### src/rtl/mem_port_arbiter_pkg.sv
// Shared widths, requester ids and response tag for the memory port arbiter.
// Data/address widths can be overridden by defining ADDR_W/DATA_W first.
`ifndef ADDR_W
`define ADDR_W 32
`endif
`ifndef DATA_W
`define DATA_W 64
`endif

package mem_port_arbiter_pkg;

  localparam int ADDR_W = `ADDR_W;
  localparam int DATA_W = `DATA_W;
  localparam int BE_W   = DATA_W / 8;

  typedef enum logic {
    REQ_DATA  = 1'b0,
    REQ_FETCH = 1'b1
  } req_id_e;

  typedef struct packed {
    logic valid;
    logic is_fetch;
  } tag_t;

  function automatic tag_t kill_tag(tag_t t, logic kill);
    tag_t r;
    r = t;
    if (kill && t.is_fetch) r.valid = 1'b0;
    return r;
  endfunction

endpackage

### src/rtl/mem_port_arbiter_if.sv
// Requester and memory bus bundle for the arbiter.
// slave = arbiter side, master = requesters plus memory.
interface mem_port_arbiter_if;
  import mem_port_arbiter_pkg::*;

  logic              if_req;
  logic [ADDR_W-1:0] if_addr;
  logic              if_kill;
  logic              if_gnt;
  logic              if_rvalid;
  logic [DATA_W-1:0] if_rdata;

  logic              dm_req;
  logic [ADDR_W-1:0] dm_addr;
  logic [BE_W-1:0]   dm_we;
  logic [DATA_W-1:0] dm_wdata;
  logic              dm_gnt;
  logic              dm_rvalid;
  logic [DATA_W-1:0] dm_rdata;

  logic [ADDR_W-1:0] mem_addr;
  logic [BE_W-1:0]   mem_we;
  logic [DATA_W-1:0] mem_wdata;
  logic [DATA_W-1:0] mem_rdata;

  modport slave (
    input  if_req, if_addr, if_kill,
    input  dm_req, dm_addr, dm_we, dm_wdata,
    input  mem_rdata,
    output if_gnt, if_rvalid, if_rdata,
    output dm_gnt, dm_rvalid, dm_rdata,
    output mem_addr, mem_we, mem_wdata
  );

  modport master (
    output if_req, if_addr, if_kill,
    output dm_req, dm_addr, dm_we, dm_wdata,
    output mem_rdata,
    input  if_gnt, if_rvalid, if_rdata,
    input  dm_gnt, dm_rvalid, dm_rdata,
    input  mem_addr, mem_we, mem_wdata
  );

endinterface

### src/rtl/mem_port_arbiter_resp_tag_pipe.sv
// Tag shift register matching the memory read latency.
// A flush drops every in-flight fetch tag, including the one entering.
module resp_tag_pipe
  import mem_port_arbiter_pkg::*;
#(
  parameter int DEPTH = 1
) (
  input  logic clk,
  input  logic rstn,
  input  tag_t tag_i,
  input  logic kill_i,
  output tag_t tag_o
);

  tag_t [DEPTH-1:0] pipe_q, pipe_d;

  always_comb begin
    pipe_d[0] = kill_tag(tag_i, kill_i);
    for (int i = 1; i < DEPTH; i++) begin
      pipe_d[i] = kill_tag(pipe_q[i-1], kill_i);
    end
  end

  always_ff @(posedge clk or negedge rstn) begin
    if (!rstn) pipe_q <= '0;
    else       pipe_q <= pipe_d;
  end

  assign tag_o = pipe_q[DEPTH-1];

endmodule

### src/rtl/mem_port_arbiter.sv
// Shares one fixed-latency memory port between fetch and load/store.
// Data wins collisions until its streak would starve a waiting fetch.
module mem_port_arbiter
  import mem_port_arbiter_pkg::*;
#(
  parameter int LOAD_LATENCY    = 1,
  parameter int MAX_DATA_STREAK = 4
) (
  input logic               clk,
  input logic               rstn,
  mem_port_arbiter_if.slave bus
);

  localparam int SW = $clog2(MAX_DATA_STREAK + 1);
  localparam logic [SW-1:0] STREAK_MAX = SW'(MAX_DATA_STREAK);

  logic [SW-1:0] streak_q, streak_d;
  logic          fetch_win;
  logic          if_gnt;
  logic          dm_gnt;
  req_id_e       gnt_id;
  tag_t          tag_in;
  tag_t          tag_out;

  always_comb begin
    fetch_win = bus.if_req &&
                (!bus.dm_req || streak_q == STREAK_MAX);
    if_gnt = rstn && fetch_win;
    dm_gnt = rstn && bus.dm_req && !fetch_win;
    gnt_id = if_gnt ? REQ_FETCH : REQ_DATA;
  end

  assign bus.if_gnt = if_gnt;
  assign bus.dm_gnt = dm_gnt;

  // Idle and fetch both present the fetch address as a read.
  always_comb begin
    bus.mem_addr  = bus.if_addr;
    bus.mem_we    = '0;
    bus.mem_wdata = '0;
    unique case (1'b1)
      !rstn: bus.mem_addr = '0;
      dm_gnt: begin
        bus.mem_addr  = bus.dm_addr;
        bus.mem_we    = bus.dm_we;
        bus.mem_wdata = bus.dm_wdata;
      end
      default: ;
    endcase
  end

  always_comb begin
    streak_d = streak_q;
    if (if_gnt || !bus.if_req) begin
      streak_d = '0;
    end else if (dm_gnt && streak_q != STREAK_MAX) begin
      streak_d = streak_q + 1'b1;
    end
  end

  always_ff @(posedge clk or negedge rstn) begin
    if (!rstn) streak_q <= '0;
    else       streak_q <= streak_d;
  end

  always_comb begin
    tag_in.valid    = if_gnt || (dm_gnt && bus.dm_we == '0);
    tag_in.is_fetch = (gnt_id == REQ_FETCH);
  end

  resp_tag_pipe #(
    .DEPTH (LOAD_LATENCY)
  ) u_tags (
    .clk    (clk),
    .rstn   (rstn),
    .tag_i  (tag_in),
    .kill_i (bus.if_kill),
    .tag_o  (tag_out)
  );

  always_comb begin
    bus.if_rvalid = tag_out.valid && tag_out.is_fetch;
    bus.dm_rvalid = tag_out.valid && !tag_out.is_fetch;
    bus.if_rdata  = bus.if_rvalid ? bus.mem_rdata : '0;
    bus.dm_rdata  = bus.dm_rvalid ? bus.mem_rdata : '0;
  end

endmodule

### src/flat_wrapper.sv
// flat-port wrapper written by rule: the top's interface ports become plain ports
module mem_port_arbiter_flat import mem_port_arbiter_pkg::*;
#(
  parameter int LOAD_LATENCY    = 1,
  parameter int MAX_DATA_STREAK = 4
)
  (clk, rstn, bus_if_req, bus_if_addr, bus_if_kill, bus_dm_req, bus_dm_addr, bus_dm_we, bus_dm_wdata, bus_mem_rdata, bus_if_gnt, bus_if_rvalid, bus_if_rdata, bus_dm_gnt, bus_dm_rvalid, bus_dm_rdata, bus_mem_addr, bus_mem_we, bus_mem_wdata);
  mem_port_arbiter_if bus_i ();
  input logic clk;
  input logic rstn;
  input wire logic [$bits(bus_i.if_req)-1:0] bus_if_req;
  input wire logic [$bits(bus_i.if_addr)-1:0] bus_if_addr;
  input wire logic [$bits(bus_i.if_kill)-1:0] bus_if_kill;
  input wire logic [$bits(bus_i.dm_req)-1:0] bus_dm_req;
  input wire logic [$bits(bus_i.dm_addr)-1:0] bus_dm_addr;
  input wire logic [$bits(bus_i.dm_we)-1:0] bus_dm_we;
  input wire logic [$bits(bus_i.dm_wdata)-1:0] bus_dm_wdata;
  input wire logic [$bits(bus_i.mem_rdata)-1:0] bus_mem_rdata;
  output wire logic [$bits(bus_i.if_gnt)-1:0] bus_if_gnt;
  output wire logic [$bits(bus_i.if_rvalid)-1:0] bus_if_rvalid;
  output wire logic [$bits(bus_i.if_rdata)-1:0] bus_if_rdata;
  output wire logic [$bits(bus_i.dm_gnt)-1:0] bus_dm_gnt;
  output wire logic [$bits(bus_i.dm_rvalid)-1:0] bus_dm_rvalid;
  output wire logic [$bits(bus_i.dm_rdata)-1:0] bus_dm_rdata;
  output wire logic [$bits(bus_i.mem_addr)-1:0] bus_mem_addr;
  output wire logic [$bits(bus_i.mem_we)-1:0] bus_mem_we;
  output wire logic [$bits(bus_i.mem_wdata)-1:0] bus_mem_wdata;
  assign bus_i.if_req = bus_if_req;
  assign bus_i.if_addr = bus_if_addr;
  assign bus_i.if_kill = bus_if_kill;
  assign bus_i.dm_req = bus_dm_req;
  assign bus_i.dm_addr = bus_dm_addr;
  assign bus_i.dm_we = bus_dm_we;
  assign bus_i.dm_wdata = bus_dm_wdata;
  assign bus_i.mem_rdata = bus_mem_rdata;
  assign bus_if_gnt = bus_i.if_gnt;
  assign bus_if_rvalid = bus_i.if_rvalid;
  assign bus_if_rdata = bus_i.if_rdata;
  assign bus_dm_gnt = bus_i.dm_gnt;
  assign bus_dm_rvalid = bus_i.dm_rvalid;
  assign bus_dm_rdata = bus_i.dm_rdata;
  assign bus_mem_addr = bus_i.mem_addr;
  assign bus_mem_we = bus_i.mem_we;
  assign bus_mem_wdata = bus_i.mem_wdata;
  mem_port_arbiter #(.LOAD_LATENCY(LOAD_LATENCY), .MAX_DATA_STREAK(MAX_DATA_STREAK)) u_core (.clk(clk), .rstn(rstn), .bus(bus_i));
endmodule
### config.mk
export PLATFORM = ihp-sg13g2
export DESIGN_NAME = mem_port_arbiter_flat
export DESIGN_NICKNAME = d
export VERILOG_FILES = /design/src/rtl/mem_port_arbiter_pkg.sv /design/src/rtl/mem_port_arbiter_if.sv /design/src/rtl/mem_port_arbiter_resp_tag_pipe.sv /design/src/rtl/mem_port_arbiter.sv /design/src/flat_wrapper.sv
export SDC_FILE = /design/constraint.sdc
export NUM_CORES = 1
export LEC_CHECK = 0
export ABC_AREA = 1
export BUFFER_PORTS_ARGS = -buffer_cell sg13g2_buf_2
export CAP_MARGIN = 15
export CORE_ASPECT_RATIO = 1.5
export CORE_MARGIN = 18
export CORE_UTILIZATION = 30
export DETAILED_ROUTE_END_ITERATION = 12
export PLACE_DENSITY = 0.82
export SYNTH_ARGS = -nofsm -noshare
export SYNTH_HDL_FRONTEND = slang
export SYNTH_SLANG_ARGS = --single-unit
### constraint.sdc
create_clock -name clk -period 1.05 [get_ports clk]
set_clock_uncertainty 0.15 [all_clocks]
set_input_delay 0.105 -clock clk [delete_from_list [all_inputs] [get_ports clk]]
set_output_delay 0.105 -clock clk [all_outputs]
set_load 0.01 [all_outputs]
-- Word level (Yosys, flattened, before mapping)
Cells that the tools add are included.
- flip-flop bits (word level): 5
- output and inout bits: 236
- logic and storage cells: 34
- add/sub/neg operators: 1
- equal/unequal tests: 2
- multiplexer cells: 9
- reduce and logical (&&, ||, !) cells: 19
- operators by type and width (kind ; count):
    64-bit 2-to-1 mux ; 3
    32-bit case mux with 2 select lines ; 1
    1-bit logical AND ; 9
    8-bit zero test ; 1
    8-bit 2-to-1 mux ; 1
    3-bit 2-to-1 mux ; 2
    1-bit zero test ; 5
    3-bit by 1-bit adder with 3-bit output, second input constant ; 1
    3-bit == test, second input constant ; 1
    1-bit logical OR ; 3
    3-bit != test, second input constant ; 1
    1-bit 2-to-1 mux ; 2
    2-bit nonzero test ; 1

-- Logic depth before layout (Yosys ltp)
Gate-level depths: netlist (run 1).
- depth in word-level cells: 8
- mapped depth: 7

-- Hierarchy
A second synthesis (run 1) with hierarchy kept.
- cell total of the unflattened synthesis: 430
- area total of the unflattened synthesis: 4202.2 sq um
- by module, submodules not included (module ; instances ; cells each ; area an instance (sq um) ; seq. area each (sq um)):
    mem_port_arbiter ; 1 ; 426 ; 4082.4 ; 147.0
    resp_tag_pipe ; 1 ; 4 ; 119.8 ; 98.0

-- Worst setup path after synthesis (run 1)
OpenSTA, ideal clock, no wires.
- kind: flip-flop to output port
- start point: register u_core.streak_q[0]
- end point: output port bus_mem_addr[10]
- data arrival time: 0.754 ns
- data required time: 0.795 ns
- path slack: 0.041 ns
- stages on the path, launching flop included: 8
- buffers on the path: 2
- cells stage by stage: dfrbpq_1 -> nor2_2 -> nand2_2 -> o21ai_1 -> buf_2 -> buf_8 -> nand3_1 -> nand2_1
- cells in the longest elaborated chain, start to end: 6
- RTL lines (item ; RTL line ; text):
    start: declaration ; mem_port_arbiter.sv:17 ; logic [SW-1:0] streak_q, streak_d;
    start signal: assignment ; mem_port_arbiter.sv:63 ; else streak_q <= streak_d;
    3-bit == test ; mem_port_arbiter.sv:27 ; (!bus.dm_req || streak_q == STREAK_MAX);
    1-bit logical OR ; mem_port_arbiter.sv:27 ;
    1-bit logical AND ; mem_port_arbiter.sv:26 ; fetch_win = bus.if_req &&
    1-bit zero test ; mem_port_arbiter.sv:29 ; dm_gnt = rstn && bus.dm_req && !fetch_win;
    1-bit logical AND ; mem_port_arbiter.sv:29 ;
    32-bit case mux with 2 select lines ; mem_port_arbiter.sv:41 ; unique case (1'b1)
    end: declaration ; flat_wrapper.sv:25 ; output wire logic [$bits(bus_i.mem_addr)-1:0] bus_mem_addr;
No other way between the ends.

-- Worst setup path in the final report (run 1)
- start point: register u_core.streak_q[2]
- end point: output port bus_mem_wdata[40]
- cells in the longest elaborated chain, start to end: 6
- RTL lines (item ; RTL line ; text):
    3-bit == test ; mem_port_arbiter.sv:27 ;
    1-bit logical OR ; mem_port_arbiter.sv:27 ;
    1-bit logical AND ; mem_port_arbiter.sv:26 ;
    1-bit zero test ; mem_port_arbiter.sv:29 ;
    1-bit logical AND ; mem_port_arbiter.sv:29 ;
    64-bit 2-to-1 mux ; mem_port_arbiter.sv:41 ;
    end: declaration ; flat_wrapper.sv:27 ; output wire logic [$bits(bus_i.mem_wdata)-1:0] bus_mem_wdata;
No other way between the ends.

==> impl_metrics.json, run 1 <==
{
  "n_tap_cell": 0,
  "p_leak_uw": 0.2561,
  "cts_tree": "done",
  "wirelength_mm": 33.13,
  "root_buffer": "buf_4",
  "status": "finished, violations left",
  "die_w_um": 127.1,
  "tritoncts.num_buffers": 3,
  "violations": "setup timing",
  "layout_commonest_cell": "buf_2",
  "antenna_found_initial": 0,
  "ys_types": 20,
  "routedWlPerCell_um": 35.13,
  "power_density_nw_per_um2": 157.4,
  "n_antenna_cell": 0,
  "yosysTopAreaCell": "nor2_1",
  "final_cell_mix": "442 x buf_2, 133 x nor2_2, 74 x inv_1",
  "syn_area_um2": 3732,
  "grt_max_degree": 9,
  "dp_hpwl_mm": 23.50,
  "clk_pin_slew_worst_paths_ns": 0.03,
  "yosys_register_bits": 5,
  "avgSynthCellArea_um2": 8.406,
  "drt_first_iter_violations": 517,
  "dr_total_vias": 5257,
  "clock_latency_ns": 0.16,
  "cp.arrival_ns": 1.11,
  "std_cell_rows": 35,
  "drc_errors": 0,
  "maxSlewHeadroom_pct": 94.49,
  "final_nets": 1149,
  "syn_to_final_growth_pct": 180.1,
  "start_kind": "register",
  "synthCells": 444,
  "ys_warn_count": 1,
  "route.metal3.wl_mm": 14.57,
  "finalSetupTns_ns": -32.76,
  "wirelength_metal2_mm": 15.53,
  "cp_data_required_time_ns": 0.79,
  "ys_top_cells_by_area": "nor2_1 26%, nor2b_1 17%, nand3_1 17%, inv_1 11%, nand2_1 7.4%",
  "rsz0062_at_grt": "true",
  "place_congestion": 0.7034,
  "grt_pass1_vias": 4638,
  "maxCapViolations": 0,
  "cts_buffer_depth": 2,
  "fill_cells": 357,
  "finalCritPeriodShare_pct": 130.4,
  "fin_crit_ns": 1.369,
  "power_uw": 1645,
  "firstDrtPassIters": 5,
  "grt_pass1_wl_mm": 40.50,
  "worst-path-max-fanout": 8,
  "path_class": "reg -> out",
  "grt_use_total_pct": 17.50,
  "synth_top_area_share_pct": 26.25,
  "slew_violations": 0,
  "metal4WireLength_mm": 3.027,
  "worstMarginPinSlew_ns": 0.1381,
  "synth_seq_area_share_pct": 6.563,
  "drv_fanout": 0,
  "dieArea_um2": 21930,
  "die_h_um": 172.6,
  "io_buffer_count": 440,
  "fmax_mhz": 730.6,
  "core_um2": 12000,
  "end_kind": "output pin",
  "via_per_inst": 5.575,
  "cts_max_level": 1,
  "final_critical_path_setup_slack_ns": -0.3187,
  "hold_class": "in -> reg",
  "syn-num-nets": 649,
  "overflow": 0,
  "hold_viol": 0,
  "cts_sinks": 5,
  "ioPinCount": 441,
  "initial_core_util_pct": 31.10,
  "ant_nets": 0,
  "setup_viol": 223,
  "drive_gt1_share_pct": 75.40,
  "ir_drop_mv": 5.023
}
-- final timing paths --
| check | endpoint | cells after the start | slack (ns) | start |
|---|---|---|---|---|
| min in group asynchronous | u_core.streak_q[2] | 2 | 0.16 | rstn |
| min | u_core.u_tags.tag_o[0] | 3 | 0.02 | rstn |
| max | bus_mem_wdata[40] | 8 | -0.32 | u_core.streak_q[2] |
| max in group asynchronous | u_core.u_tags.tag_o[1] | 3 | 0.46 | rstn |
| min reg2reg | u_core.streak_q[1] | 5 | 0.31 | u_core.streak_q[1] |
| max reg2reg | u_core.streak_q[2] | 13 | -0.27 | u_core.streak_q[2] |
-- state kept, by name, summed over array words and instances (netlist names) --
| register | flops |
|---|---|
| u_core.streak_q | 3 |
| u_core.u_tags.tag_o | 2 |
-- metal layers --
layer	vias to the layer above	share of wire, %	track usage, %
Metal1	2311	-	-
Metal2	2532	47	43.98
Metal3	408	44	27.02
Metal4	6	9.1	1.226
Metal5	-	0.018	0
-- critical path, cell delays in order (launching register included) --
cell and delay [ns]:
dfrbpq_2 0.20, inv_4 0.03, nor3_2 0.03, a21oi_2 0.09, nand2_2 0.14, buf_8 0.15, buf_16 0.09, nor2b_1 0.09
buf_2 0.13
-- stage by stage --
step / hold slack (ns) / instances / instance area [um2] / setup WS [ns] / utilization (%)
after floorplan: 0.05201 / 444 / 3732 / 0.04147 / -
after global placement: 0.1680 / 916 / 8083 / -0.04618 / 67.35
after detailed placement: 0.1654 / 916 / 8083 / -0.1019 / 67.35
after CTS: 0.01605 / 939 / 9751 / -0.2619 / 81.24
after global routing: 0.02998 / 943 / 10450 / -0.3980 / 87.09
final: 0.01835 / 943 / 10450 / -0.3187 / 87.09
-- cells in the mapped netlist (all sizes together) --
library cell	n
nor3	1
xnor2	1
dfrbpq	5
nor2	136
xor2	1
nand2b	1
nand3	69
nand2	40
o21ai	1
nor2b	71
a21oi	4
inv	78
buf	36
-- layout make-up --
| type | count | area, um2 | share of cell area, % |
|---|---|---|---|
| sequential | 5 | 254.0 | 2.430 |
| clock inverter | 1 | 5.443 | 0.05207 |
| clock buffer | 3 | 43.55 | 0.4166 |
| timing repair buffer | 531 | 6334 | 60.60 |
| inverter | 78 | 462.7 | 4.426 |
| multi-input combinational | 325 | 3353 | 32.08 |
-- cells by family after synthesis --
group | count (synthesis) | synth area share, %
compound gates | 5 | 1.361
xor+xnor | 2 | 0.7778
buf+inv | 114 | 22.07
flops | 5 | 6.563
simple gates | 318 | 69.23
-- what timing repair did --
action / 4_1_cts / 5_1_grt
endpoints found under the setup margin: 224 / 232
hold endpoints to repair: 1 / 0
hold buffers: 1 / 0
gates cloned: 0 / 0
pin swaps: 5 / 7
setup buffers: 18 / 5
resized for setup: 229 / 100
-- power by group --
part	internal, uW	switching (uW)	total, uW
Sequential	271	4.97	276
Combinational	671	541	1210
Clock	107	50.7	157
Total	1050	596	1640
Note: power is estimated with default switching activity, not from simulation.
==> inputs of run 2 (changes only) <==
--- a/config.mk
+++ b/config.mk
@@ -5,12 +5,13 @@
 export SDC_FILE = /design/constraint.sdc
 export NUM_CORES = 1
 export LEC_CHECK = 0
-export ABC_AREA = 1
 export BUFFER_PORTS_ARGS = -buffer_cell sg13g2_buf_2
 export CAP_MARGIN = 15
+export CELL_PAD_IN_SITES_DETAIL_PLACEMENT = 0
+export CELL_PAD_IN_SITES_GLOBAL_PLACEMENT = 1
 export CORE_ASPECT_RATIO = 1.5
 export CORE_MARGIN = 18
-export CORE_UTILIZATION = 30
+export CORE_UTILIZATION = 16
 export DETAILED_ROUTE_END_ITERATION = 12
 export PLACE_DENSITY = 0.82
 export SYNTH_ARGS = -nofsm -noshare
==> impl_metrics.json, run 2 <==
{
  "status": "finished, violations left",
  "violations": "setup timing",
  "cp.arrival_ns": 1.01,
  "p_sw_share_pct": 30.26,
  "n_antenna_cell": 0,
  "syn_to_final_growth_pct": 158.7,
  "clock_latency_ns": 0.12,
  "layout_commonest_cell": "buf_2",
  "die_w_um": 157.4,
  "via_per_inst": 4.681,
  "power.switching_uw": 453.0,
  "finalCritPeriodShare_pct": 120.5,
  "dp_hpwl_mm": 21.54,
  "cts_sinks": 5,
  "synthFlopType": "dfrbpq_1",
  "maxSlewHeadroom_pct": 90.65,
  "root_buffer": "buf_8",
  "r2r-start": "u_core.streak_q[1]",
  "routed.top_layer": "Metal5",
  "grt_max_degree": 9,
  "dp.cells": 835,
  "path_class": "reg -> out",
  "cp_data_required_time_ns": 0.79,
  "regArea_um2": 248.6,
  "ant_nets": 0,
  "worst-path-max-fanout": 8,
  "power_density_nw_per_um2": 163.5,
  "whs_path_depth": 4,
  "power_uw": 1497,
  "ys_top_cells_by_area": "and2_1 52%, o21ai_1 9.2%, dfrbpq_1 6.9%, nand2_1 6.8%, inv_1 5.5%",
  "fmax_mhz": 790.5,
  "ys_types": 23,
  "syn_area_um2": 3538,
  "final_critical_path_setup_slack_ns": -0.2151,
  "final_nets": 1066,
  "tritoncts.num_buffers": 3,
  "initial_core_util_pct": 16.46,
  "synthTopCellsByCount": "201 x and2_1, 36 x inv_1, 36 x o21ai_1",
  "end_kind": "output pin",
  "setup_viol": 230,
  "timing.hold.ws_ns": 0.06177,
  "std_cell_rows": 47,
  "clockPowerShare_pct": 19.1,
  "overflow": 0,
  "drc_errors": 0,
  "grt_pass1_vias": 3915,
  "p_comb_share_pct": 62.7,
  "final_cell_mix": "436 x buf_2, 196 x and2_1, 42 x buf_8",
  "dieArea_um2": 34340,
  "avgSynthCellArea_um2": 9.774,
  "start_kind": "register",
  "dr_total_vias": 4026,
  "yosysMostFrequentCell": "and2_1",
  "die_h_um": 218.1,
  "ys_warn_count": 1,
  "drive_gt1_share_pct": 60.23,
  "p_leak_uw": 0.8798,
  "ir_drop_mv": 2.594,
  "routedWlPerCell_um": 28.63,
  "grt_pass1_wl_mm": 32.55,
  "hold_class": "in -> reg",
  "core_um2": 21490,
  "preCtsSetupSlack_ns": -0.09477,
  "worstMarginPinSlew_ns": 0.2343,
  "fin_cells": 860,
  "p_int_uw": 1043,
  "largest_register": "u_core.streak_q",
  "drt_first_iter_violations": 189,
  "cts_tree": "done",
  "antenna_found_initial": 0,
  "n_tap_cell": 0,
  "fin_crit_ns": 1.265,
  "clk_pin_slew_worst_paths_ns": 0.02,
  "drv_fanout": 0,
  "largest_register_ffs": 3,
  "ioPinCount": 441,
  "slew_violations": 0,
  "r2r_slack_ns": -0.07,
  "multi_input_comb_area_um2": 2654,
  "synth_top_area_share_pct": 51.54,
  "fill_cells": 1377,
  "hold_viol": 0,
  "io_buffer_count": 440,
  "firstDrtPassIters": 4,
  "maxCapViolations": 0,
  "syn-num-nets": 567,
  "yosysTopAreaCell": "and2_1",
  "reg2reg_depth": 9,
  "min_from": "bus_dm_we[2]",
  "rsz0062_at_grt": "true",
  "synth_seq_area_share_pct": 6.923,
  "seq_power_share_pct": 18.1,
  "yosys_register_bits": 5,
  "metal4WireLength_um": 519,
  "wirelength_mm": 24.63,
  "cts_buffer_depth": 2,
  "crit_path_start": "u_core.streak_q[2]",
  "place_congestion": 0.6601,
  "synthCells": 362,
  "grt_use_total_pct": 8.632,
  "route.metal3.wl_mm": 11.21,
  "cts_max_level": 1,
  "wirelength_metal2_mm": 12.86
}
[run 2: cell types whose count changed in the layout (fill, tap and decap cells not counted), moves of 35 or more]
| cell | previous run | this run |
|---|---|---|
| nor2_2 | 133 | 1 |
| inv_1 | 74 | 37 |
| nor2b_2 | 53 | 1 |
| nand3_1 | 69 | 2 |
| o21ai_1 | 1 | 36 |
| and2_1 | 0 | 196 |
[run 2: what timing repair did]
item	CTS	global route
setup buffers	18	6
pin swaps	91	70
hold endpoints to repair	1	0
setup endpoints to repair	212	235
resized for setup	70	49
hold buffers	1	0
[run 2: routing by layer]
metal	track usage [%]	vias to the layer above
Metal1	-	2084
Metal2	21.25	1867
Metal3	13.81	71
Metal4	0.1155	4
Metal5	0	-
[run 2: path summary, 6_finish.rpt]
kind | endpoint
worst max-delay path | bus_mem_wdata[49]
worst min-delay path | u_core.u_tags.tag_o[1]
worst max register to register | u_core.streak_q[2]
worst min register to register | u_core.streak_q[2]
max in group asynchronous | u_core.u_tags.tag_o[1]
min in group asynchronous | u_core.streak_q[1]
[run 2: worst max-delay path, cell delays in order, from the launching register on]
cell and delay (ns):
dfrbpq_1 0.17, and2_2 0.09, a21oi_2 0.13, buf_8 0.16, buf_16 0.09, buf_8 0.06
and2_1 0.08, buf_2 0.08
[run 2: layout make-up]
cell class / instances / area share [%]
Timing Repair Buffer: 524 / 65.31
Multi-Input combinational cell: 291 / 29.00
Sequential cell: 5 / 2.716
Inverter: 36 / 2.141
Clock buffer: 3 / 0.7730
Clock inverter: 1 / 0.05946
[run 2: per-stage QoR]
step | setup TNS, ns | cell area, um2 | util, %
2_1_floorplan | 0 | 3538 | -
3_3_place_gp | -3.944 | 7789 | 36.25
3_5_place_dp | -6.114 | 7789 | 36.25
4_1_cts | -20.97 | 8649 | 40.25
5_1_grt | -35.96 | 9154 | 42.60
6_report | -21.77 | 9154 | 42.60
[run 2: power by group through the flow]
stage	clock network (uW)	logic (uW)	registers [uW]
floorplan	0	290	273
global placement	0	786	271
detailed placement	0	789	271
CTS	288	868	270
global route	308	1000	272
finish	286	939	271
[run 2: cell families (layout without fill, tap and decap cells)]
family,after synthesis,after routing,synth area share [%]
AO/OA/AOI/OAI,41,41,10.82
XOR/XNOR,1,1,0.4103
buffers and inverters,66,564,19.08
AND/OR/NAND/NOR,249,249,62.77
flip-flops,5,5,6.923
==> inputs of run 3 (changes only) <==
==> constraint.sdc (replaced) <==
create_clock -name clk -period 1.2 [get_ports clk]
set_clock_uncertainty 0.15 [all_clocks]
set_input_delay 0.12 -clock clk [delete_from_list [all_inputs] [get_ports clk]]
set_output_delay 0.12 -clock clk [all_outputs]
set_load 0.01 [all_outputs]
==> impl_metrics.json, run 3 (synthesis results as in run 2) <==
{
  "placed_area_um2": 7581,
  "grt_pass1_vias": 3765,
  "n_antenna_cell": 0,
  "cts_buffer_depth": 2,
  "route.metal3.wl_mm": 10.97,
  "slew_violations": 0,
  "clock_latency_ns": 0.12,
  "tritoncts.num_buffers": 3,
  "finalCritPeriodShare_pct": 105.6,
  "antenna_found_initial": 0,
  "cts_max_level": 1,
  "n_tap_cell": 0,
  "crit_path_start": "u_core.streak_q[2]",
  "ioPinCount": 441,
  "wirelength_metal2_mm": 12.57,
  "end_kind": "output pin",
  "syn_to_final_growth_pct": 128.6,
  "root_buffer": "buf_8",
  "fin_area_um2": 8089,
  "worstMarginPinSlew_ns": 0.3338,
  "firstDrtPassIters": 4,
  "drive_gt1_share_pct": 58.13,
  "setup_viol": 71,
  "status": "finished, violations left",
  "p_leak_uw": 0.9018,
  "grt_use_total_pct": 8.350,
  "overflow": 0,
  "grt_max_degree": 9,
  "wirelength_mm": 23.71,
  "cp_data_required_time_ns": 0.93,
  "maxCapViolations": 0,
  "die_w_um": 157.4,
  "largest_register_ffs": 3,
  "violations": "setup timing",
  "utilization_pct": 37.64,
  "place_congestion": 0.6652,
  "r2r-start": "u_core.streak_q[1]",
  "layout_commonest_cell": "buf_2",
  "drv_fanout": 0,
  "drt_first_iter_violations": 133,
  "clk_pin_slew_worst_paths_ns": 0.02,
  "io_buffer_count": 440,
  "fin_crit_ns": 1.267,
  "cp.arrival_ns": 1.00,
  "min_from": "bus_dm_we[2]",
  "ir_drop_mv": 2.823,
  "std_cell_rows": 47,
  "grt_pass1_wl_mm": 31.36,
  "cts_sinks": 5,
  "fmax_mhz": 789.1,
  "finalSetupTns_ns": -2.746,
  "cp_slowest_cell": "nand2b_2",
  "power_density_nw_per_um2": 151.1,
  "metal4WireLength_um": 136,
  "slowest_delay_ns": 0.18,
  "hold_class": "in -> reg",
  "path_class": "reg -> out",
  "final_nets": 1049,
  "core_um2": 21490,
  "dp_hpwl_mm": 21.61,
  "rsz0062_at_grt": "true",
  "die_h_um": 218.1,
  "routedWlPerCell_um": 28.13,
  "power_uw": 1223,
  "preCtsSetupSlack_ns": -0.01022,
  "ant_nets": 0,
  "hold_viol": 0,
  "crit_chain": "and2_2, a21oi_2, nand2b_2, buf_4, o21ai_1, buf_2",
  "maxSlewHeadroom_pct": 86.69,
  "initial_core_util_pct": 16.46,
  "start_kind": "register",
  "dieArea_um2": 34340,
  "largest_register": "u_core.streak_q",
  "cts_tree": "done",
  "final_cell_mix": "455 x buf_2, 200 x and2_1, 37 x inv_1",
  "dr_total_vias": 3862,
  "via_per_inst": 4.581,
  "worst-path-max-fanout": 6,
  "drc_errors": 0,
  "final_critical_path_setup_slack_ns": -0.06728
}
==> run 3: final timing paths <==
check                                               to  slack [ns]  cells past startpoint
min in group asynchronous           u_core.streak_q[1]        0.19                      2
max in group asynchronous       u_core.u_tags.tag_o[1]        0.48                      3
worst min register to register      u_core.streak_q[2]        0.25                      3
worst max-delay path                   bus_mem_addr[3]       -0.07                      6
worst max register to register  u_core.u_tags.tag_o[1]        0.09                      7
worst min-delay path            u_core.u_tags.tag_o[1]        0.08                      4
==> run 3: metrics by stage <==
stage,cells,hold WS [ns]
2_1_floorplan,362,0.05152
3_3_place_gp,830,0.1183
3_5_place_dp,830,0.1208
4_1_cts,841,0.08013
5_1_grt,843,0.1002
6_report,843,0.07780
==> run 3: layout make-up <==
type | count | area (um2)
clock buffer | 3 | 70.76
clock inverter | 1 | 5.443
fill | 1470 | 13400
inverter | 36 | 196.0
multi-input combinational | 291 | 2624
sequential | 5 | 246.8
timing repair buffer | 507 | 4946
==> run 3: routing by layer <==
layer | track usage [%] | up-vias | share of wire [%]
Metal2 | 20.54 | 1775 | 53
Metal1 | - | 2043 | -
Metal3 | 13.46 | 40 | 46
Metal5 | 0 | - | 0.14
Metal4 | 0 | 4 | 0.57
==> run 3: power breakdown <==
part	switching (uW)	internal, uW
clock network	58.6	186
logic	314	427
registers	2.31	235
total	375	847
==> run 3: repair_timing <==
action,in CTS,in global routing
setup buffers,7,2
resized for setup,31,18
hold buffers,1,0
pin swaps,25,18
endpoints found under the setup margin,126,159
endpoints found under the hold margin,1,0
==> run 3: critical path: cells and delay by family, from the launching register on <==
family,cells,cell delay (ns)
AND/OR/NAND/NOR,2,0.30
buffers and inverters,2,0.25
flip-flops,1,0.17
AO/OA/AOI/OAI,2,0.16
